--- config.mk ---
export PLATFORM = asap7
export DESIGN_NAME = dco_freq_lock_ctrl_flat
export DESIGN_NICKNAME = d
export VERILOG_FILES = /design/src/rtl/dco_freq_lock_ctrl_if.sv /design/src/rtl/dco_freq_lock_ctrl.sv /design/src/flat_wrapper.sv
export SDC_FILE = /design/constraint.sdc
export NUM_CORES = 1
export LEC_CHECK = 0
export CAP_MARGIN = 40
export CORE_MARGIN = 1
export CORE_UTILIZATION = 32
export CORNER = TC
export DETAILED_ROUTE_END_ITERATION = 6
export DONT_BUFFER_PORTS = 1
export GPL_TIMING_DRIVEN = 0
export PLACE_DENSITY_LB_ADDON = 0.05
export SYNTH_ARGS = -nofsm -noshare
export SYNTH_HDL_FRONTEND = slang
export SYNTH_SLANG_ARGS = --single-unit
--- constraint.sdc ---
# times in ps, capacitances in fF
create_clock -name clock -period 880 [get_ports clock]
set_input_delay 0 -clock clock [delete_from_list [all_inputs] [get_ports clock]]
set_output_delay 0 -clock clock [all_outputs]
set_load 2 [all_outputs]
--- src/rtl/dco_freq_lock_ctrl_if.sv ---
`default_nettype none
// ============================================================================
// Module   : dco_flc_if
// Brief    : Control/status bundle between the DCO frequency-lock loop and
//            its configuration/observation side.
// Revision : 1.0 - initial release
// ============================================================================
interface dco_flc_if #(
  parameter int CNT_W  = 16,
  parameter int WIN_W  = 10,
  parameter int LOCK_W = 4
);
  logic                    enable;
  logic [CNT_W-1:0]        dcoCount;
  logic [CNT_W-1:0]        targetCount;
  logic [WIN_W-1:0]        windowCycles;
  logic [CNT_W-1:0]        tolerance;
  logic [LOCK_W-1:0]       lockThresh;
  logic                    inc;
  logic                    dec;
  logic                    locked;
  logic signed [CNT_W:0]   freqError;
  logic                    errorValid;

  modport master (
    output enable, dcoCount, targetCount, windowCycles, tolerance, lockThresh,
    input  inc, dec, locked, freqError, errorValid
  );

  modport slave (
    input  enable, dcoCount, targetCount, windowCycles, tolerance, lockThresh,
    output inc, dec, locked, freqError, errorValid
  );
endinterface
`default_nettype wire

--- src/rtl/dco_freq_lock_ctrl.sv ---
`default_nettype none
// ============================================================================
// Module   : dco_freq_lock_ctrl
// Brief    : Windowed DCO frequency measurement, inc/dec step bursts toward
//            the thermometer shifter, and lock tracking.
// Revision : 1.0 - initial release
// ============================================================================
module dco_freq_lock_ctrl #(
  parameter int CNT_W      = 16,
  parameter int WIN_W      = 10,
  parameter int LOCK_W     = 4,
  parameter int MAX_STEPS  = 8,
  parameter int GAIN_SHIFT = 2
) (
  input  logic      clock,
  input  logic      reset,
  dco_flc_if.slave  bus
);

  localparam int                c_step_w    = $clog2(MAX_STEPS + 1);
  localparam logic [CNT_W:0]    c_max_ext   = (CNT_W + 1)'(MAX_STEPS);
  localparam logic [c_step_w-1:0] c_max_steps = c_step_w'(MAX_STEPS);

  typedef enum logic [1:0] {
    S_IDLE    = 2'd0,
    S_MEASURE = 2'd1,
    S_EVAL    = 2'd2,
    S_STEP    = 2'd3
  } state_t;

  state_t              r_state,     w_state_nxt;
  logic [CNT_W-1:0]    r_ref,       w_ref_nxt;
  logic [WIN_W-1:0]    r_win,       w_win_nxt;
  logic [LOCK_W-1:0]   r_lock_cnt,  w_lock_cnt_nxt;
  logic [c_step_w-1:0] r_steps,     w_steps_nxt;
  logic                r_inc,       w_inc_nxt;
  logic                r_dec,       w_dec_nxt;
  logic                r_locked,    w_locked_nxt;
  logic                r_err_valid, w_err_valid_nxt;
  logic [CNT_W:0]      r_freq_err,  w_freq_err_nxt;

  logic [WIN_W-1:0]    w_win_len;
  logic [CNT_W-1:0]    w_delta;
  logic [CNT_W:0]      w_err_meas;
  logic [CNT_W:0]      w_abs;
  logic [CNT_W:0]      w_shifted;
  logic [c_step_w-1:0] w_burst;
  logic                w_in_band;
  logic [LOCK_W-1:0]   w_lock_inc;

  assign w_win_len  = (bus.windowCycles == '0) ? WIN_W'(1) : bus.windowCycles;
  // Modular subtraction absorbs counter wrap inside a window.
  assign w_delta    = bus.dcoCount - r_ref;
  assign w_err_meas = {1'b0, w_delta} - {1'b0, bus.targetCount};
  assign w_abs      = r_freq_err[CNT_W] ? (~r_freq_err + (CNT_W + 1)'(1)) : r_freq_err;
  assign w_shifted  = w_abs >> GAIN_SHIFT;
  assign w_burst    = (w_shifted == '0)       ? c_step_w'(1) :
                      (w_shifted > c_max_ext) ? c_max_steps  :
                                                w_shifted[c_step_w-1:0];
  assign w_in_band  = (w_abs <= {1'b0, bus.tolerance});
  assign w_lock_inc = (&r_lock_cnt) ? r_lock_cnt : r_lock_cnt + LOCK_W'(1);

  always_comb begin
    w_state_nxt     = r_state;
    w_ref_nxt       = r_ref;
    w_win_nxt       = r_win;
    w_lock_cnt_nxt  = r_lock_cnt;
    w_steps_nxt     = r_steps;
    w_inc_nxt       = r_inc;
    w_dec_nxt       = r_dec;
    w_locked_nxt    = r_locked;
    w_err_valid_nxt = 1'b0;
    w_freq_err_nxt  = r_freq_err;

    if (!bus.enable) begin
      w_state_nxt    = S_IDLE;
      w_inc_nxt      = 1'b0;
      w_dec_nxt      = 1'b0;
      w_locked_nxt   = 1'b0;
      w_lock_cnt_nxt = '0;
    end else begin
      case (r_state)
        S_IDLE: begin
          w_ref_nxt   = bus.dcoCount;
          w_win_nxt   = WIN_W'(1);
          w_state_nxt = S_MEASURE;
        end
        S_MEASURE: begin
          // >= so a window shortened mid-flight still terminates promptly.
          if (r_win >= w_win_len) begin
            w_freq_err_nxt  = w_err_meas;
            w_err_valid_nxt = 1'b1;
            w_state_nxt     = S_EVAL;
          end else begin
            w_win_nxt = r_win + WIN_W'(1);
          end
        end
        S_EVAL: begin
          if (w_in_band) begin
            w_lock_cnt_nxt = w_lock_inc;
            w_locked_nxt   = (w_lock_inc >= bus.lockThresh);
            w_ref_nxt      = bus.dcoCount;
            w_win_nxt      = WIN_W'(1);
            w_state_nxt    = S_MEASURE;
          end else begin
            w_lock_cnt_nxt = '0;
            w_locked_nxt   = 1'b0;
            w_steps_nxt    = w_burst;
            w_dec_nxt      = ~r_freq_err[CNT_W];
            w_inc_nxt      = r_freq_err[CNT_W];
            w_state_nxt    = S_STEP;
          end
        end
        S_STEP: begin
          if (r_steps <= c_step_w'(1)) begin
            w_inc_nxt   = 1'b0;
            w_dec_nxt   = 1'b0;
            w_ref_nxt   = bus.dcoCount;
            w_win_nxt   = WIN_W'(1);
            w_state_nxt = S_MEASURE;
          end else begin
            w_steps_nxt = r_steps - c_step_w'(1);
          end
        end
        default: w_state_nxt = S_IDLE;
      endcase
    end
  end

  always_ff @(posedge clock or negedge reset) begin
    if (!reset) begin
      r_state     <= S_IDLE;
      r_ref       <= '0;
      r_win       <= '0;
      r_lock_cnt  <= '0;
      r_steps     <= '0;
      r_inc       <= 1'b0;
      r_dec       <= 1'b0;
      r_locked    <= 1'b0;
      r_err_valid <= 1'b0;
      r_freq_err  <= '0;
    end else begin
      r_state     <= w_state_nxt;
      r_ref       <= w_ref_nxt;
      r_win       <= w_win_nxt;
      r_lock_cnt  <= w_lock_cnt_nxt;
      r_steps     <= w_steps_nxt;
      r_inc       <= w_inc_nxt;
      r_dec       <= w_dec_nxt;
      r_locked    <= w_locked_nxt;
      r_err_valid <= w_err_valid_nxt;
      r_freq_err  <= w_freq_err_nxt;
    end
  end

  assign bus.inc        = r_inc;
  assign bus.dec        = r_dec;
  assign bus.locked     = r_locked;
  assign bus.errorValid = r_err_valid;
  assign bus.freqError  = r_freq_err;

endmodule
`default_nettype wire
--- src/flat_wrapper.sv ---
// flat-port wrapper written by rule: the top's interface ports become plain ports
module dco_freq_lock_ctrl_flat 
#(
  parameter int CNT_W      = 16,
  parameter int WIN_W      = 10,
  parameter int LOCK_W     = 4,
  parameter int MAX_STEPS  = 8,
  parameter int GAIN_SHIFT = 2
)
  (clock, reset, bus_enable, bus_dcoCount, bus_targetCount, bus_windowCycles, bus_tolerance, bus_lockThresh, bus_inc, bus_dec, bus_locked, bus_freqError, bus_errorValid);
  dco_flc_if #(.CNT_W(CNT_W), .WIN_W(WIN_W), .LOCK_W(LOCK_W)) bus_i ();
  input  logic clock;
  input  logic reset;
  input wire logic [$bits(bus_i.enable)-1:0] bus_enable;
  input wire logic [$bits(bus_i.dcoCount)-1:0] bus_dcoCount;
  input wire logic [$bits(bus_i.targetCount)-1:0] bus_targetCount;
  input wire logic [$bits(bus_i.windowCycles)-1:0] bus_windowCycles;
  input wire logic [$bits(bus_i.tolerance)-1:0] bus_tolerance;
  input wire logic [$bits(bus_i.lockThresh)-1:0] bus_lockThresh;
  output wire logic [$bits(bus_i.inc)-1:0] bus_inc;
  output wire logic [$bits(bus_i.dec)-1:0] bus_dec;
  output wire logic [$bits(bus_i.locked)-1:0] bus_locked;
  output wire logic [$bits(bus_i.freqError)-1:0] bus_freqError;
  output wire logic [$bits(bus_i.errorValid)-1:0] bus_errorValid;
  assign bus_i.enable = bus_enable;
  assign bus_i.dcoCount = bus_dcoCount;
  assign bus_i.targetCount = bus_targetCount;
  assign bus_i.windowCycles = bus_windowCycles;
  assign bus_i.tolerance = bus_tolerance;
  assign bus_i.lockThresh = bus_lockThresh;
  assign bus_inc = bus_i.inc;
  assign bus_dec = bus_i.dec;
  assign bus_locked = bus_i.locked;
  assign bus_freqError = bus_i.freqError;
  assign bus_errorValid = bus_i.errorValid;
  dco_freq_lock_ctrl #(.CNT_W(CNT_W), .WIN_W(WIN_W), .LOCK_W(LOCK_W), .MAX_STEPS(MAX_STEPS), .GAIN_SHIFT(GAIN_SHIFT)) u_core (.clock(clock), .reset(reset), .bus(bus_i));
endmodule
--- asap7_excerpts/config.mk ---
# From asap7/config.mk (excerpt)
# The design's config.mk overrides what is set with ?=.
export DONT_USE_CELLS          = *x1p*_ASAP7* *xp*_ASAP7*
export DONT_USE_CELLS          += SDF* ICG*
export PLACE_DENSITY ?= 0.60
export MIN_ROUTING_LAYER       ?= M2
export MIN_CLK_ROUTING_LAYER   ?= M4
export MAX_ROUTING_LAYER       ?= M7
--- asap7_excerpts/tech.lef ---
# From asap7/lef/asap7_tech_1x_201209.lef (excerpt)
LAYER M1
  TYPE ROUTING ;
  DIRECTION VERTICAL ;
  PITCH 0.036 ;
  WIDTH 0.018 ;
END M1
LAYER M2
  TYPE ROUTING ;
  DIRECTION HORIZONTAL ;
  WIDTH 0.018 ;
  PITCH 0.045 0.036 ;
END M2
LAYER M3
  TYPE ROUTING ;
  DIRECTION VERTICAL ;
  PITCH 0.036 ;
  WIDTH 0.018 ;
END M3
LAYER M4
  TYPE ROUTING ;
  DIRECTION HORIZONTAL ;
  PITCH 0.048 ;
  WIDTH 0.024 ;
END M4
LAYER M5
  TYPE ROUTING ;
  DIRECTION VERTICAL ;
  PITCH 0.048 ;
  WIDTH 0.024 ;
END M5
LAYER M6
  TYPE ROUTING ;
  DIRECTION HORIZONTAL ;
  PITCH 0.064 ;
  WIDTH 0.032 ;
END M6
LAYER M7
  TYPE ROUTING ;
  DIRECTION VERTICAL ;
  PITCH 0.064 ;
  WIDTH 0.032 ;
  TYPE ROUTING ;
  DIRECTION VERTICAL ;
END M7
# From asap7/lef/asap7sc7p5t_28_R_1x_220121a.lef (excerpt)
SITE asap7sc7p5t
  CLASS CORE ;
  SIZE 0.054 BY 0.270 ;
END asap7sc7p5t
--- asap7_excerpts/setRC.tcl ---
# From asap7/setRC.tcl (excerpt)
# Resistance in kohm and capacitance in fF, per um of wire. Final timing uses extracted values instead.
set_layer_rc -layer M2 -resistance 4.62311E-02 -capacitance 1.84542E-01
set_layer_rc -layer M3 -resistance 3.63251E-02 -capacitance 1.53955E-01
set_layer_rc -layer M4 -resistance 2.03083E-02 -capacitance 1.89434E-01
set_layer_rc -layer M5 -resistance 1.93005E-02 -capacitance 1.71593E-01
set_layer_rc -layer M6 -resistance 1.18619E-02 -capacitance 1.76146E-01
set_layer_rc -layer M7 -resistance 1.25311E-02 -capacitance 1.47030E-01
set_wire_rc -signal -resistance 3.23151E-02 -capacitance 1.73323E-01
set_wire_rc -clock -resistance 5.13971E-02 -capacitance 1.44549E-01
--- asap7_excerpts/cells.lib ---
/* An excerpt, not the whole library; the values are those that the flow read. Cells: for some kinds
   of gate, the type with the most instances after synthesis (run 1). Some cells of the worst setup
   path after synthesis (run 1) are included. Some of that path's arcs have their delay table, with
   only the index points near the path's slews and loads. Where several tables fit an arc's edges,
   the slowest sets its delay; tables that set no delay on this path are left out. The other tables
   are samples, cut to their first index points. All files have the units and conditions of the
   first. Everything else is left out. */
/* asap7/lib/NLDM/asap7sc7p5t_AO_RVT_TT_nldm_211120.lib.gz */
library (asap7sc7p5t_AO_RVT_TT_nldm_211120) {
  delay_model : table_lookup;
  capacitive_load_unit (1,ff);
  leakage_power_unit : "1pW";
  time_unit : "1ps";
  voltage_unit : "1V";
  nom_temperature : 25;
  nom_voltage : 0.7;
  operating_conditions (PVT_0P7V_25C) {
    process : 1;
    temperature : 25;
    voltage : 0.7;
  }
  lu_table_template (delay_template_7x7_x1) {
    variable_1 : input_net_transition;
    variable_2 : total_output_net_capacitance;
  }
  cell (AO211x2_ASAP7_75t_R) {
    area : 0.23328;
    pin (Y) {
      direction : output;
      function : "(A1 * A2) + (B) + (C)";
      max_capacitance : 92.16;
      timing () {
        related_pin : "A1";
        timing_sense : positive_unate;
        timing_type : combinational;
        cell_rise (delay_template_7x7_x1) {
          index_1 ("20, 40");
          index_2 ("1.44, 2.88");
          values ( \
            "31.5624, 35.4667", \
            "38.0272, 41.8982" \
          );
        }
      }
    }
    pin (A1) {
      direction : input;
      capacitance : 0.904652;
    }
    pin (A2) {
      direction : input;
      capacitance : 0.85239;
    }
    pin (B) {
      direction : input;
      capacitance : 0.820134;
    }
    pin (C) {
      direction : input;
      capacitance : 0.859869;
    }
  }
  cell (AO21x1_ASAP7_75t_R) {
    area : 0.08748;
    leakage_power () {
      value : 121.333;
    }
    pin (Y) {
      direction : output;
      function : "(A1 * A2) + (B)";
      max_capacitance : 46.08;
    }
    pin (A1) {
      direction : input;
      capacitance : 0.556025;
    }
    pin (A2) {
      direction : input;
      capacitance : 0.57002;
    }
    pin (B) {
      direction : input;
      capacitance : 0.570737;
    }
  }
}
/* asap7/lib/NLDM/asap7sc7p5t_INVBUF_RVT_TT_nldm_220122.lib.gz */
library (asap7sc7p5t_INVBUF_RVT_TT_nldm_211120) {
  lu_table_template (delay_template_7x7_x1) {
    variable_1 : input_net_transition;
    variable_2 : total_output_net_capacitance;
  }
  cell (INVx1_ASAP7_75t_R) {
    area : 0.04374;
    leakage_power () {
      value : 51.1588;
    }
    pin (Y) {
      direction : output;
      function : "!A";
      max_capacitance : 46.08;
      timing () {
        related_pin : "A";
        timing_sense : negative_unate;
        timing_type : combinational;
        cell_fall (delay_template_7x7_x1) {
          index_1 ("40, 80, 160");
          index_2 ("0.72, 1.44, 2.88, 5.76");
          values ( \
            "13.269, 17.8226, 24.5832, 35.049", \
            "17.3575, 23.7179, 33.1966, 47.1425", \
            "22.5185, 31.2389, 44.3655, 63.7283" \
          );
        }
      }
    }
    pin (A) {
      direction : input;
      capacitance : 0.619928;
    }
  }
}
/* asap7/lib/NLDM/asap7sc7p5t_OA_RVT_TT_nldm_211120.lib.gz */
library (asap7sc7p5t_OA_RVT_TT_nldm_211120) {
  lu_table_template (delay_template_7x7_x1) {
    variable_1 : input_net_transition;
    variable_2 : total_output_net_capacitance;
  }
  cell (OA31x2_ASAP7_75t_R) {
    area : 0.2187;
    pin (Y) {
      direction : output;
      function : "(A1 * B1) + (A2 * B1) + (A3 * B1)";
      max_capacitance : 92.16;
      timing () {
        related_pin : "A3";
        timing_sense : positive_unate;
        timing_type : combinational;
        cell_rise (delay_template_7x7_x1) {
          index_1 ("20, 40, 80");
          index_2 ("1.44, 2.88");
          values ( \
            "29.3961, 33.2785", \
            "35.1633, 39.0822", \
            "43.4085, 47.4747" \
          );
        }
      }
    }
    pin (A1) {
      direction : input;
      capacitance : 0.881756;
    }
    pin (A2) {
      direction : input;
      capacitance : 0.886317;
    }
    pin (A3) {
      direction : input;
      capacitance : 1.06364;
    }
    pin (B1) {
      direction : input;
      capacitance : 0.5018;
    }
  }
}
/* asap7/lib/NLDM/asap7sc7p5t_SEQ_RVT_TT_nldm_220123.lib */
library (asap7sc7p5t_SEQ_RVT_TT_nldm_220123) {
  power_lut_template (passive_power_template_7x1) {
    variable_1 : input_transition_time;
  }
  cell (DFFASRHQNx1_ASAP7_75t_R) {
    area : 0.37908;
    leakage_power () {
      value : 288.555;
    }
    pin (QN) {
      direction : output;
      function : "IQN";
      max_capacitance : 46.08;
    }
    pin (CLK) {
      direction : input;
      capacitance : 0.462899;
      internal_power () {
        when : "(!D * !RESETN * !SETN * !QN)";
        rise_power (passive_power_template_7x1) {
          index_1 ("5, 10, 20");
          values ( \
            "0.267014, 0.264108, 0.259228" \
          );
        }
      }
    }
    pin (D) {
      direction : input;
      capacitance : 0.561679;
    }
    pin (RESETN) {
      direction : input;
      capacitance : 0.73979;
    }
    pin (SETN) {
      direction : input;
      capacitance : 1.07945;
    }
    ff (IQN,IQNN) {
      clear : "!SETN";
      clocked_on : "CLK";
      next_state : "!D";
      preset : "!RESETN";
    }
  }
}
/* asap7/lib/NLDM/asap7sc7p5t_SIMPLE_RVT_TT_nldm_211120.lib.gz */
library (asap7sc7p5t_SIMPLE_RVT_TT_nldm_211120) {
  lu_table_template (delay_template_7x7_x1) {
    variable_1 : input_net_transition;
    variable_2 : total_output_net_capacitance;
  }
  cell (AND3x2_ASAP7_75t_R) {
    area : 0.10206;
    pin (Y) {
      direction : output;
      function : "(A * B * C)";
      max_capacitance : 92.16;
      timing () {
        related_pin : "B";
        timing_sense : positive_unate;
        timing_type : combinational;
        cell_rise (delay_template_7x7_x1) {
          index_1 ("10, 20");
          index_2 ("2.88, 5.76, 11.52");
          values ( \
            "33.2905, 40.3121, 52.6386", \
            "35.5937, 42.6091, 54.9426" \
          );
        }
      }
    }
    pin (A) {
      direction : input;
      capacitance : 0.590458;
    }
    pin (B) {
      direction : input;
      capacitance : 0.550805;
    }
    pin (C) {
      direction : input;
      capacitance : 0.584114;
    }
  }
  cell (FAx1_ASAP7_75t_R) {
    area : 0.20412;
    pin (CON) {
      direction : output;
      function : "(!A * !B) + (!A * !CI) + (!B * !CI)";
      max_capacitance : 46.08;
      timing () {
        related_pin : "B";
        timing_sense : negative_unate;
        timing_type : combinational;
        when : "(!A * CI)";
        cell_rise (delay_template_7x7_x1) {
          index_1 ("20, 40");
          index_2 ("2.88, 5.76, 11.52");
          values ( \
            "42.4856, 65.0766, 109.92", \
            "48.8179, 71.462, 115.987" \
          );
        }
      }
    }
    pin (SN) {
      direction : output;
      function : "(A * B * !CI) + (A * !B * CI) + (!A * B * CI) + (!A * !B * !CI)";
      max_capacitance : 46.08;
    }
    pin (A) {
      direction : input;
      capacitance : 1.82696;
    }
    pin (B) {
      direction : input;
      capacitance : 1.99671;
    }
    pin (CI) {
      direction : input;
      capacitance : 1.49446;
    }
  }
  cell (XNOR2x1_ASAP7_75t_R) {
    area : 0.17496;
    pin (Y) {
      direction : output;
      function : "(A * B) + (!A * !B)";
      max_capacitance : 46.08;
      timing () {
        related_pin : "B";
        timing_sense : positive_unate;
        timing_type : combinational;
        when : "A";
        cell_rise (delay_template_7x7_x1) {
          index_1 ("20, 40, 80");
          index_2 ("0.72, 1.44");
          values ( \
            "22.8288, 24.8575", \
            "26.5616, 28.6793", \
            "32.2689, 34.4642" \
          );
        }
      }
    }
    pin (A) {
      direction : input;
      capacitance : 1.51956;
    }
    pin (B) {
      direction : input;
      capacitance : 1.51635;
    }
  }
}
## Yosys cells after proc, flatten, opt, wreduce, memory -nomap -nowiden

Cells that the tools add are included.

| cells by class | value |
|---|---|
| add/subtract/negate cells | 6 |
| order comparisons | 5 |
| equality and inequality tests | 13 |
| muxes and demuxes | 36 |
| bitwise operators | 2 |
| reductions and logical operators | 12 |

Operator list:

| cell | count |
|---|---|
| one-hot mux 16 bit (3 select lines) | 1 |
| two-way mux 10 bit | 4 |
| one-hot mux 10 bit (4 select lines) | 1 |
| two-way mux 16 bit | 2 |
| two-way mux 4 bit | 8 |
| adder 17 x 1 -> 17 bit, second input constant | 1 |
| less-or-equal comparator 17 x 16 -> 1 bit | 1 |
| zero test 17 bit | 1 |
| two-way mux 17 bit | 1 |
| inverter 17 bit | 1 |
| subtractor 16 x 16 -> 17 bit | 1 |
| AND reduction 4 bit | 4 |
| subtractor 16 bit | 1 |
| > comparator 15 x 4 -> 1 bit, second input constant | 1 |
| two-way mux 1 bit | 11 |
| adder 10 x 1 -> 10 bit, second input constant | 1 |
| greater-or-equal comparator 10 bit | 1 |
| zero test 10 bit | 1 |
| two-way mux 2 bit | 4 |
| one-hot mux 2 bit (4 select lines) | 1 |
| one-hot mux 4 bit (2 select lines) | 1 |
| != test 2 x 1 -> 1 bit, second input constant | 3 |
| != test 2 bit, second input constant | 3 |
| != test 3 x 2 -> 1 bit, second input constant | 2 |
| 15 further kinds | 18 |

| storage, ports and cells | value |
|---|---|
| bits in registers | 57 |
| input bits | 65 |
| output and inout port bits | 21 |
| logic and storage cells | 84 |

## Depth between registers and ports, before layout

Gate-level depths: netlist (run 1).

| depth | value |
|---|---|
| depth in word-level cells | 8 |
| depth in mapped cells | 15 |
| gate-level depth less buffers | 15 |

## Worst setup path after synthesis (run 1)

No wires, ideal clock.

| path | value |
|---|---|
| path kind | reg-to-reg |
| from | reg u_core.r_ref[1] |
| to | reg u_core.r_freq_err[13] (netlist: u_core.bus.freqError[13]) |
| library setup time | 18.9 ps |
| data arrival time | 549.2 ps |
| required time | 861.1 ps |
| slack | 311.9 ps |
| cell stages (with the launch flop) | 16 |
| path buffers | 0 |
| cells stage by stage | DFFASRHQNx1 -> INVx1 -> FAx1 -> INVx1 -> FAx1 -> FAx1 -> INVx1 -> OR5x1 -> NAND3x1 -> OA31x2 -> OR5x1 -> AO211x2 -> AO32x1 -> AND3x2 -> XNOR2x1 -> OA21x2 |

| between the ends | value |
|---|---|
| longest elaborated chain between the ends | 2 |

RTL lines:

| item | RTL line | source |
|---|---|---|
| start, declared | dco_freq_lock_ctrl.sv:32 | `logic [CNT_W-1:0] r_ref, w_ref_nxt;` |
| start signal, assigned | dco_freq_lock_ctrl.sv:144 | `r_ref <= w_ref_nxt;` |
| subtractor 16 bit | dco_freq_lock_ctrl.sv:53 | `assign w_delta = bus.dcoCount - r_ref;` |
| subtractor 16 x 16 -> 17 bit | dco_freq_lock_ctrl.sv:54 | `assign w_err_meas = {1'b0, w_delta} - {1'b0, bus.targetCount};` |
| end signal, assigned | dco_freq_lock_ctrl.sv:152 | `r_freq_err <= w_freq_err_nxt;` |
| end, declared | dco_freq_lock_ctrl.sv:40 | `logic [CNT_W:0] r_freq_err, w_freq_err_nxt;` |

No other way between the ends.
A chain may end at the register's enable or synchronous reset.

## Final worst setup path (run 1)

| path | value |
|---|---|
| from | reg u_core.r_ref[0] |
| to | reg u_core.r_freq_err[15] (netlist: u_core.bus.freqError[15]) |

The elaborated chain is that of the path after synthesis.

## Cells and area after synthesis (run 1), for the excerpt's cell types

Instances and area:

| cell | count | area of all instances (um^2) |
|---|---|---|
| INVx1 | 91 | 3.980 |
| DFFASRHQNx1 | 57 | 21.608 |
| AO21x1 | 56 | 4.899 |
| AO211x2 | 11 | 2.566 |
| FAx1 | 4 | 0.816 |
| OA31x2 | 3 | 0.656 |
| XNOR2x1 | 3 | 0.525 |
| AND3x2 | 1 | 0.102 |
| types not in the excerpt (46) | 619 | 70.553 |
| all cells | 845 | 105.705 |

## Cell delays on the worst setup path before layout (run 1)

No wires, ideal clock.

| launch | value |
|---|---|
| path kind | reg-to-reg |
| launch clock arrival | 0.0 ps |

Arc by arc:

| cell | pins | edge in and out | input slew (ps) | load capacitance (fF) | arc delay (ps) |
|---|---|---|---|---|---|
| DFFASRHQNx1 | CLK to QN | rise to rise | 0.0 | 3.57 | 66.6 |
| INVx1 | A to Y | rise to fall | 45.0 | 2.55 | 24.0 |
| FAx1 | B to CON | fall to rise | 27.0 | 3.96 | 53.2 |
| FAx1 | CON to SN | rise to fall | 87.4 | 0.62 | 23.5 |
| INVx1 | A to Y | fall to rise | 30.2 | 2.00 | 20.6 |
| FAx1 | B to CON | rise to fall | 24.9 | 2.62 | 33.3 |
| FAx1 | CI to CON | fall to rise | 46.2 | 3.62 | 54.9 |
| INVx1 | A to Y | rise to fall | 84.4 | 0.52 | 15.8 |
| OR5x1 | A to Y | fall to fall | 19.3 | 1.21 | 42.6 |
| NAND3x1 | B to Y | fall to rise | 19.9 | 1.06 | 19.0 |
| OA31x2 | A3 to Y | rise to rise | 23.4 | 2.15 | 32.3 |
| OR5x1 | B to Y | rise to rise | 16.6 | 2.44 | 28.7 |
| AO211x2 | A1 to Y | rise to rise | 25.9 | 1.09 | 32.5 |
| AO32x1 | A1 to Y | rise to rise | 11.9 | 0.55 | 23.3 |
| AND3x2 | B to Y | rise to rise | 12.4 | 2.98 | 34.1 |
| XNOR2x1 | B to Y | rise to rise | 21.3 | 0.58 | 22.7 |
| OA21x2 | A2 to Y | rise to rise | 17.9 | 0.56 | 22.2 |

| at the end point | value |
|---|---|
| data arrival time | 549.2 ps |
| required time | 861.1 ps |
| slack | 311.9 ps |

==> run metrics, run 1 <==
Ports 86; Final Hold Vio Count 0; RSZ-0062 raised after global routing no; global-route wire length before repair 3.96 mm; drt pass-1 iters 4; Routed WL per cell 2.23 um; die area 407 sq um; via count 8108; DR vias/cell 7.08; commonest non-fill, non-tap cell in the layout BUFx2; worst flop-to-flop path endpoint u_core.bus.freqError[15]; TNS Setup 0 ps; Worst-Margin Slew 109 ps; Setup crit start kind register; 1st-iter DRT viols 203; PwrDens 6590 nW/um^2; result of the run finished clean; CTS Sinks 57; DR WL M4 129 um; M2 WL 1.13 mm; Seq/Total Area, Yosys 20.4%; hold path endpoint u_core.bus.freqError[7]; fmax 1610 MHz; # DRC 0; commonest cells after routing, fill and taps aside BUFx2 (118), INVx1 (91), DFFASRHQNx1 (57), TIEHIx1 (57), AO21x1 (56); Pleak 86.5 nW; nets 1075; cts bufs inserted 9; commonest register cell after synthesis DFFASRHQNx1; root buffer cell BUFx4; critical path type reg2reg; Antenna Nets Post-Route 0; WP data arrival 684 ps; Req. time, crit path 941 ps; Hold WC Path Type in2reg; grt ovf 0; Synth cell types 54; TritonCTS clock tree built; Initial Util 32.2%; Clock Pin Slew Worst Setup and Hold Paths 24 ps; floorplan row count 67; CP endpoint kind register; hold path start bus_targetCount[6]; #FFs+latches synth 57; maximum number of pins on one net before global-route repair 58; Post-synth ARST share 100%; GRT Total Usage 7.69%; cells after synthesis 845; Core Region 328 sq um; setup violators final 0; synth warn 1; Worst Reg2Reg Path Length in Cells 16; CTS H-tree lvls 3; placed wire-length estimate 2.02 mm; r2r setup slk 257 ps; average size of a mapped cell 0.125 sq um; final WL 2.56 mm; post-route clock period utilization 70.8%; Cell Area, Synth 106 sq um; worst skew pair latency 68 ps; CTS max path bufs 2; vias in the first global route 7612; chip height 20.2 um; maximum net fanout on the critical path 5; Place WS 265 ps; Max VDD drop 1.36 mV; R2R Path Start u_core.r_ref[0]; maxcap violations 0; DR WL M3 1.21 mm; skew final 5.51 ps; hold depth 5; GPL Wtd Cong 0.542; final worst setup slack 257 ps; area delta synth->final 14.1%; IO Port Bufs 0; share of cells above drive strength 1 44.1%; width of the die 20.2 um; # fillers 1762; max-slew violations 0; Max-slew headroom 65.9%; min cycle time layout 623 ps; Hold Slack 5.15 ps; Ant. Diodes 0
-- state kept, by name, summed over array words and instances, names as in the netlist --
name	cells
u_core.r_steps	4
u_core.bus.errorValid	1
u_core.r_lock_cnt	4
u_core.r_win	10
u_core.bus.locked	1
u_core.r_state	2
u_core.bus.freqError	17
u_core.r_ref	16
u_core.bus.dec	1
u_core.bus.inc	1
-- per-layer routing --
metal / share of wire [%] / GRT usage (%)
M7: 0 / 0
M6: 0.16 / 0
M5: 3.4 / 2.37
M4: 5.0 / 2.02
M3: 47 / 14.9
M2: 44 / 18.2
-- worst max-delay path, stage by stage, from the launching register on --
cell and delay [ps]:
DFFASRHQNx1 81, NOR2x1 26, FAx1 83, INVx1 23
FAx1 36, FAx1 59, INVx1 17, OR5x1 43
NAND3x1 20, OA31x2 34, OR5x1 31, AO211x2 35
AO32x1 25, AND3x2 36, NAND2x1 10, OA211x2 37
BUFx2 20
-- power by group --
part | internal (mW) | switching (mW) | total (mW)
sequential | 0.104 | 0.0282 | 0.132
clock | 0.0228 | 0.0345 | 0.0573
combinational | 0.307 | 0.298 | 0.605
total | 0.434 | 0.361 | 0.795
-- synthesized netlist by cell type, types with 6 or more instances --
library cell,n,share of area [%]
AOI21x1,13,1.4
NOR2x1,28,2.3
NAND3x1,7,1.1
INVx1,91,3.8
DFFASRHQNx1,57,20
AOI22x1,7,0.97
AO21x1,56,4.6
OAI22x1,7,0.97
AO22x1,8,0.99
AO21x2,15,1.4
OR2x2,30,2.5
NAND2x1,52,4.3
AND4x1,16,1.5
BUFx2,25,1.7
AND2x2,54,4.5
OR5x1,7,0.77
OR3x1,26,2.2
AO31x2,6,1.3
NOR3x1,12,1.8
OA21x2,36,3.5
MAJx2,22,2.7
AOI211x1,16,2.6
AO211x2,11,2.4
XOR2x2,20,3.0
BUFx3,8,0.66
AO32x1,12,1.3
OA22x2,9,1.2
OAI21x1,12,1.3
XNOR2x2,43,6.5
OA211x2,28,3.1
OR4x1,17,1.6
AND3x1,47,3.9
-- worst max-delay path by stage --
stage	startpoint	endpoint
final	u_core.r_ref[0]	u_core.bus.freqError[15]
after global routing	u_core.r_ref[1]	u_core.bus.freqError[15]
after CTS	u_core.r_ref[1]	u_core.bus.freqError[15]
after detailed placement	u_core.r_ref[1]	u_core.bus.freqError[13]
after global placement	u_core.r_ref[0]	u_core.bus.freqError[13]
after floorplan	u_core.r_ref[1]	u_core.bus.freqError[13]
-- cell families (layout without fill, tap and decap cells) --
logic type,after synthesis,after routing,synth area share [%]
adders and majority gates,26,26,3.50
DFF,57,57,20.4
other,1,57,0.0414
and+or+nand+nor,307,307,27.9
buffers and inverters,134,244,7.66
xor gates and xnor gates,67,67,10.2
AOI/OAI and AO/OA,253,253,30.3
-- timing repair --
action,CTS,global route
setup buffers,0,0
hold endpoints to repair,108,0
hold buffers,94,0
-- area by class of cell --
class	count	area, sq um	share of cell area [%]
multi-input cells	653	76.0	63.0
clock buffers	10	0.991	0.822
inverters	91	3.98	3.30
repair buffers	94	7.06	5.85
flip-flops and latches	57	21.6	17.9
well taps	134	3.91	3.24
plain buffers	43	4.11	3.41
clock inverters	6	0.525	0.435
tie cells	57	2.49	2.07
-- stage by stage --
stage                     util (%)  power [mW]  instance area (sq um)  cells
final                         36.8       0.795                    121   1145
after global routing          36.8       0.835                    121   1145
after CTS                     36.8       0.803                    121   1145
after detailed placement      34.1       0.725                    112   1035
after global placement        34.1       0.726                    112   1035
after floorplan                  -       0.665                    108    901
Note: power is estimated with default switching activity, not from simulation.
==> run 2: changes to the inputs <==
ABC_AREA = 1   (was default)
clock period = 517 ps   (was 880 ps; I/O delays follow)
==> run 2 against run 1 <==
Clock power rose by 100%. Via count fell by 8.1%. Synthesized area fell by 4.4%. Sequential share of layout area rose by 0.087 points. Sequential power rose by 45%. Largest power group unchanged.
==> run metrics, run 2 <==
# fillers 1755; final worst setup slack 27.9 ps; maximum net fanout on the critical path 7; Synth cell types 38; floorplan row count 65; critical path's top delay family simple AND/OR/NAND/NOR gates; #FFs+latches synth 57; commonest cells after routing, fill and taps aside INVx1 (145), BUFx2 (128), NAND2x1 (123); skew final 4.05 ps; Register Area 21.6 sq um; Core Region 311 sq um; CTS max path bufs 2; cts bufs inserted 9; final instance area 120 sq um; vias in the first global route 7247; Hold Slack 1.15 ps; die area 391 sq um; count leader, synth INVx1; CP dominant cell by count NAND2x2; result of the run finished clean; Antenna Nets Post-Route 0; gr busiest metal M2; critical path type reg2reg; post-route clock period utilization 94.6%; GR M3 Demand/Resource 14.3%; min cycle time layout 489 ps; Cell Area, Synth 101 sq um; drt pass-1 iters 3; width of the die 19.8 um; hold depth 6; IO Port Bufs 0; Worst Reg2Reg Path Length in Cells 18; Hold WC Path Type in2reg; Initial Util 32.5%; via count 7454; nets 1160; Seq/Total Area, Yosys 21.4%; critical path depth 18; r2r setup slk 28 ps; final non-filler cell total 1226; global-route wire length before repair 3.47 mm; Max VDD drop 2.37 mV; top cells by count, synth INVx1 (145), NAND2x1 (123), NOR2x1 (111); critical path's largest stage delay 72 ps; commonest non-fill, non-tap cell in the layout INVx1; TritonCTS clock tree built; DR vias/cell 6.08; grt ovf 0; Final Hold Vio Count 0; WP data arrival 535 ps; max-slew violations 0; Req. time, crit path 563 ps; cells after synthesis 886; area delta synth->final 18.8%; maximum number of pins on one net before global-route repair 58; Crit-path slowest cell DFFASRHQNx1; PwrDens 10700 nW/um^2; Pleak 93.9 nW; Post-synth ARST share 100%; RSZ-0062 raised after global routing no; TNS Setup 0 ps; fmax 2040 MHz; Setup crit start kind register; # DRC 0; Placement Cell Area 107 sq um; top cells by area, synth DFFASRHQNx1 (21%), NAND2x1 (11%), OAI21x1 (9.8%); CTS H-tree lvls 3; Max-slew headroom 58.9%; final WL 2.17 mm; root buffer cell BUFx4; placed wire-length estimate 1.78 mm; worst skew pair latency 64 ps; grt M2 use 15.8%; commonest register cell after synthesis DFFASRHQNx1; Clock Pin Slew Worst Setup and Hold Paths 22 ps; GRT Total Usage 7.01%; CP endpoint kind register; chip height 19.8 um; synth warn 1; Routed WL per cell 1.77 um; average size of a mapped cell 0.114 sq um; crit-path cells NAND2x2, NOR2x2, NAND2x2, NAND2x1, XOR2x2, XOR2x2, NAND2x2, NOR2x1, NAND2x1, NOR3x1, INVx2, OAI21x1, OAI21x1, BUFx6f, BUFx6f, NOR2x1, AOI21x1, BUFx2; Place WS -24.3 ps; setup violators final 0; maxcap violations 0; Worst-Margin Slew 131 ps; number of flip-flops in the largest register 17; post-synth top area share 21.4%; 1st-iter DRT viols 97; area leader, netlist DFFASRHQNx1; share of cells above drive strength 1 28.3%; GPL Wtd Cong 0.550; GR Util M4 1.86%; area of the multi-input gates 71.3 sq um; Buf/Inv on CP 4; CTS Sinks 57; placed cell count 1072; Ports 86; Ant. Diodes 0
## run 2: changes by cell type after synthesis, sizes merged, moves of 30 or more
cell | before | now
AO21 | 71 | 41
INV | 91 | 149
NOR2 | 28 | 113
AOI21 | 13 | 75
NAND2 | 54 | 129
OAI21 | 12 | 85
## run 2: per-stage QoR
stage,total power [mW],util [%]
final,1.28,38.6
after global routing,1.36,38.6
after detailed placement,1.10,34.5
after floorplan,1.02,-
after global placement,1.10,34.5
after CTS,1.28,38.2
## run 2: final timing paths
check | endpoint | from
max reg2reg | u_core.r_ref[3] | u_core.bus.freqError[0]
max in group asynchronous | u_core.bus.freqError[5] | reset
min reg2reg | u_core.bus.inc | u_core.bus.inc
min in group asynchronous | u_core.r_win[6] | reset
min | u_core.r_win[0] | bus_windowCycles[6]
max | u_core.r_ref[3] | u_core.bus.freqError[0]
## run 2: cell type report
cell class              count  area share (%)
clock inverters             3           0.194
inverters                 149            5.49
plain buffers              19            1.40
multi-input cells         660            59.4
flip-flops and latches     57            18.0
repair buffers            138            8.90
clock buffers              13            1.40
tie cells                  57            2.08
well taps                 130            3.16
## run 2: tightest hold or removal path, delay by kind of cell
| kind | cells | cell delay (ps) |
|---|---|---|
| AND/OR/NAND/NOR | 1 | 6 |
| buffers and inverters | 1 | 14 |
| AO/OA/AOI/OAI | 4 | 60 |
## run 2: cell families (layout without fill, tap and decap cells)
family                   Yosys count  in the layout  share of synthesized area (%)
other                              1             57                         0.0433
XOR/XNOR                          56             56                           8.90
AND/OR/NAND/NOR                  354            354                           33.1
AO/OA/AOI/OAI                    237            237                           26.4
adder cells (fa/ha/maj)           13             13                           1.98
buffers and inverters            168            322                           8.18
flip-flops                        57             57                           21.4
## run 2: where the power goes
part	internal, mW	switching, mW
Clock	0.0625	0.0529
Combinational	0.438	0.538
Sequential	0.151	0.0410
Total	0.652	0.632
## run 2: timing repair
item / CTS / global route
endpoints found under the hold margin: 106 / 0
pin swaps: 1 / 6
gates cloned: 0 / 1
hold buffers: 117 / 0
setup endpoints to repair: 16 / 20
setup buffers: 8 / 12
## run 2: routing by layer
metal	wire (um)	vias to the layer above
M7	0	-
M6	0	0
M5	78	0
M4	102	71
M3	1070	183
M2	916	4016
M1	-	3184
==> run 3: changes to the inputs <==
RECOVER_POWER = 100   (was default)
REMOVE_ABC_BUFFERS = 1   (was default)
==> run 3 against run 2 <==
Worst setup slack worse by 9.0 ps. Combinational power is 1% lower. Clock power is 5% lower. Register-to-register slack worse by 9 ps. Routed wire length is 1.1% lower. Utilization is 0.16 points lower. Power is 1.0% lower. Via count is 0.16% lower.
==> run metrics, run 3 (synthesis results as in run 2) <==
R2R Path Start u_core.bus.freqError[0]; area delta synth->final 18.3%; # DRC 0; grt ovf 0; drt pass-1 iters 2; TritonCTS clock tree built; GPL Wtd Cong 0.544; worst skew pair latency 65 ps; Routed WL per cell 1.76 um; Place WS -142 ps; IO Port Bufs 0; maximum number of pins on one net before global-route repair 58; PwrDens 10600 nW/um^2; Ant. Diodes 0; DR WL M3 995 um; hold path start bus_dcoCount[13]; Max-slew headroom 14.6%; CTS H-tree lvls 3; maximum net fanout on the critical path 8; Worst Setup EP u_core.r_ref[4]; Clock Pin Slew Worst Setup and Hold Paths 23 ps; net switching power 0.634 mW; final worst setup slack 18.9 ps; DR vias/cell 6.12; Hold WC Path Type in2reg; placed wire-length estimate 1.70 mm; clock power share 8.6%; final instance area 120 sq um; Setup crit start kind register; width of the die 19.8 um; switching part of the total 49.9%; global-route wire length before repair 3.43 mm; M2 WL 955 um; commonest cells after routing, fill and taps aside INVx1 (145), NAND2x1 (122), BUFx2 (113); worst flop-to-flop path endpoint u_core.r_ref[4]; final non-filler cell total 1217; result of the run finished clean; skew final 5.22 ps; crit path launch u_core.bus.freqError[0]; share of cells above drive strength 1 28.0%; nets 1151; CTS Sinks 57; Initial Util 32.5%; Worst Reg2Reg Path Length in Cells 17; Pleak 93.1 nW; post-route clock period utilization 96.4%; combinational share of power 76.1%; Final Core Density 38.5%; commonest non-fill, non-tap cell in the layout INVx1; placed cell count 1056; CP endpoint kind register; die area 391 sq um; critical path type reg2reg; Core Region 311 sq um; TNS Setup 0 ps; floorplan row count 65; maxcap violations 0; fmax 2010 MHz; Antenna Nets Post-Route 0; Hold Slack 1.73 ps; CTS max path bufs 2; GRT Total Usage 6.82%; chip height 19.8 um; cts bufs inserted 9; Final Power 1.27 mW; Final Hold Vio Count 0; final WL 2.14 mm; WP data arrival 544 ps; RSZ-0062 raised after global routing yes; vias in the first global route 6972; root buffer cell BUFx4; via count 7442; Max VDD drop 2.41 mV; Req. time, crit path 563 ps; min cycle time layout 498 ps; Int Pwr 0.637 mW; 1st-iter DRT viols 93; Placement Cell Area 106 sq um; Ports 86; number of flip-flops in the largest register 17; Sequential Power Share 15.4%; Worst-Margin Slew 273 ps; max-slew violations 0; setup violators final 0; DR WL M4 113 um; r2r setup slk 19 ps
-- run 3: timing repair --
action                                  CTS  global route
setup buffers                             7            22
endpoints found under the hold margin   111             5
endpoints found under the setup margin   30            29
pin swaps                                 1            19
hold buffers                            119             5
gates cloned                              0             2
-- run 3: power groups by stage --
| stage | combinational [mW] | sequential (mW) | clock, mW |
|---|---|---|---|
| 4_1_cts | 0.957 | 0.198 | 0.114 |
| 3_5_place_dp | 0.892 | 0.202 | 0 |
| 2_1_floorplan | 0.813 | 0.196 | 0 |
| 5_1_grt | 1.03 | 0.199 | 0.117 |
| 6_report | 0.967 | 0.195 | 0.109 |
| 3_3_place_gp | 0.887 | 0.202 | 0 |
-- run 3: layout make-up --
class / count / area [sq um]
well taps: 130 / 3.79
repair buffers: 148 / 11.8
multi-input cells: 660 / 71.5
inverters: 149 / 6.59
flip-flops and latches: 57 / 21.6
tie cells: 57 / 2.49
fillers: 1771 / 191
clock inverters: 5 / 0.437
clock buffers: 11 / 1.33
-- run 3: worst min-delay path by stage --
stage,end,slack (ps),cells after the start
2_1_floorplan,u_core.bus.dec,-21,0
3_3_place_gp,u_core.r_win[6],-19,0
3_5_place_dp,u_core.r_win[6],-18,0
4_1_cts,u_core.bus.freqError[11],0.9,6
5_1_grt,u_core.r_ref[8],-0.02,6
6_report,u_core.r_ref[13],2,6
-- run 3: worst max-delay path, cell delays in order (launching register included) --
cell         delay, ps
DFFASRHQNx1         73
NAND2x2             30
NOR2x2              27
NAND2x2             25
OAI21x1             22
NAND2x1             25
NAND2x1             17
AND2x2              29
NAND2x1             16
AOI21x1             16
NAND2x2             17
BUFx3               21
OAI21x1             10
OAI21x1             24
OAI21x1             27
BUFx10              38
BUFx4               36
AOI21x1             15
-- run 3: layer usage --
metal  vias to the layer above  GRT usage, %  share of wire, %
M1                        3165             -                 -
M2                        4010          16.5                45
M3                         206          12.9                46
M4                          61          2.08               5.3
M5                           0          1.88               3.6
M6                           0             0                 0
M7                           -             0                 0
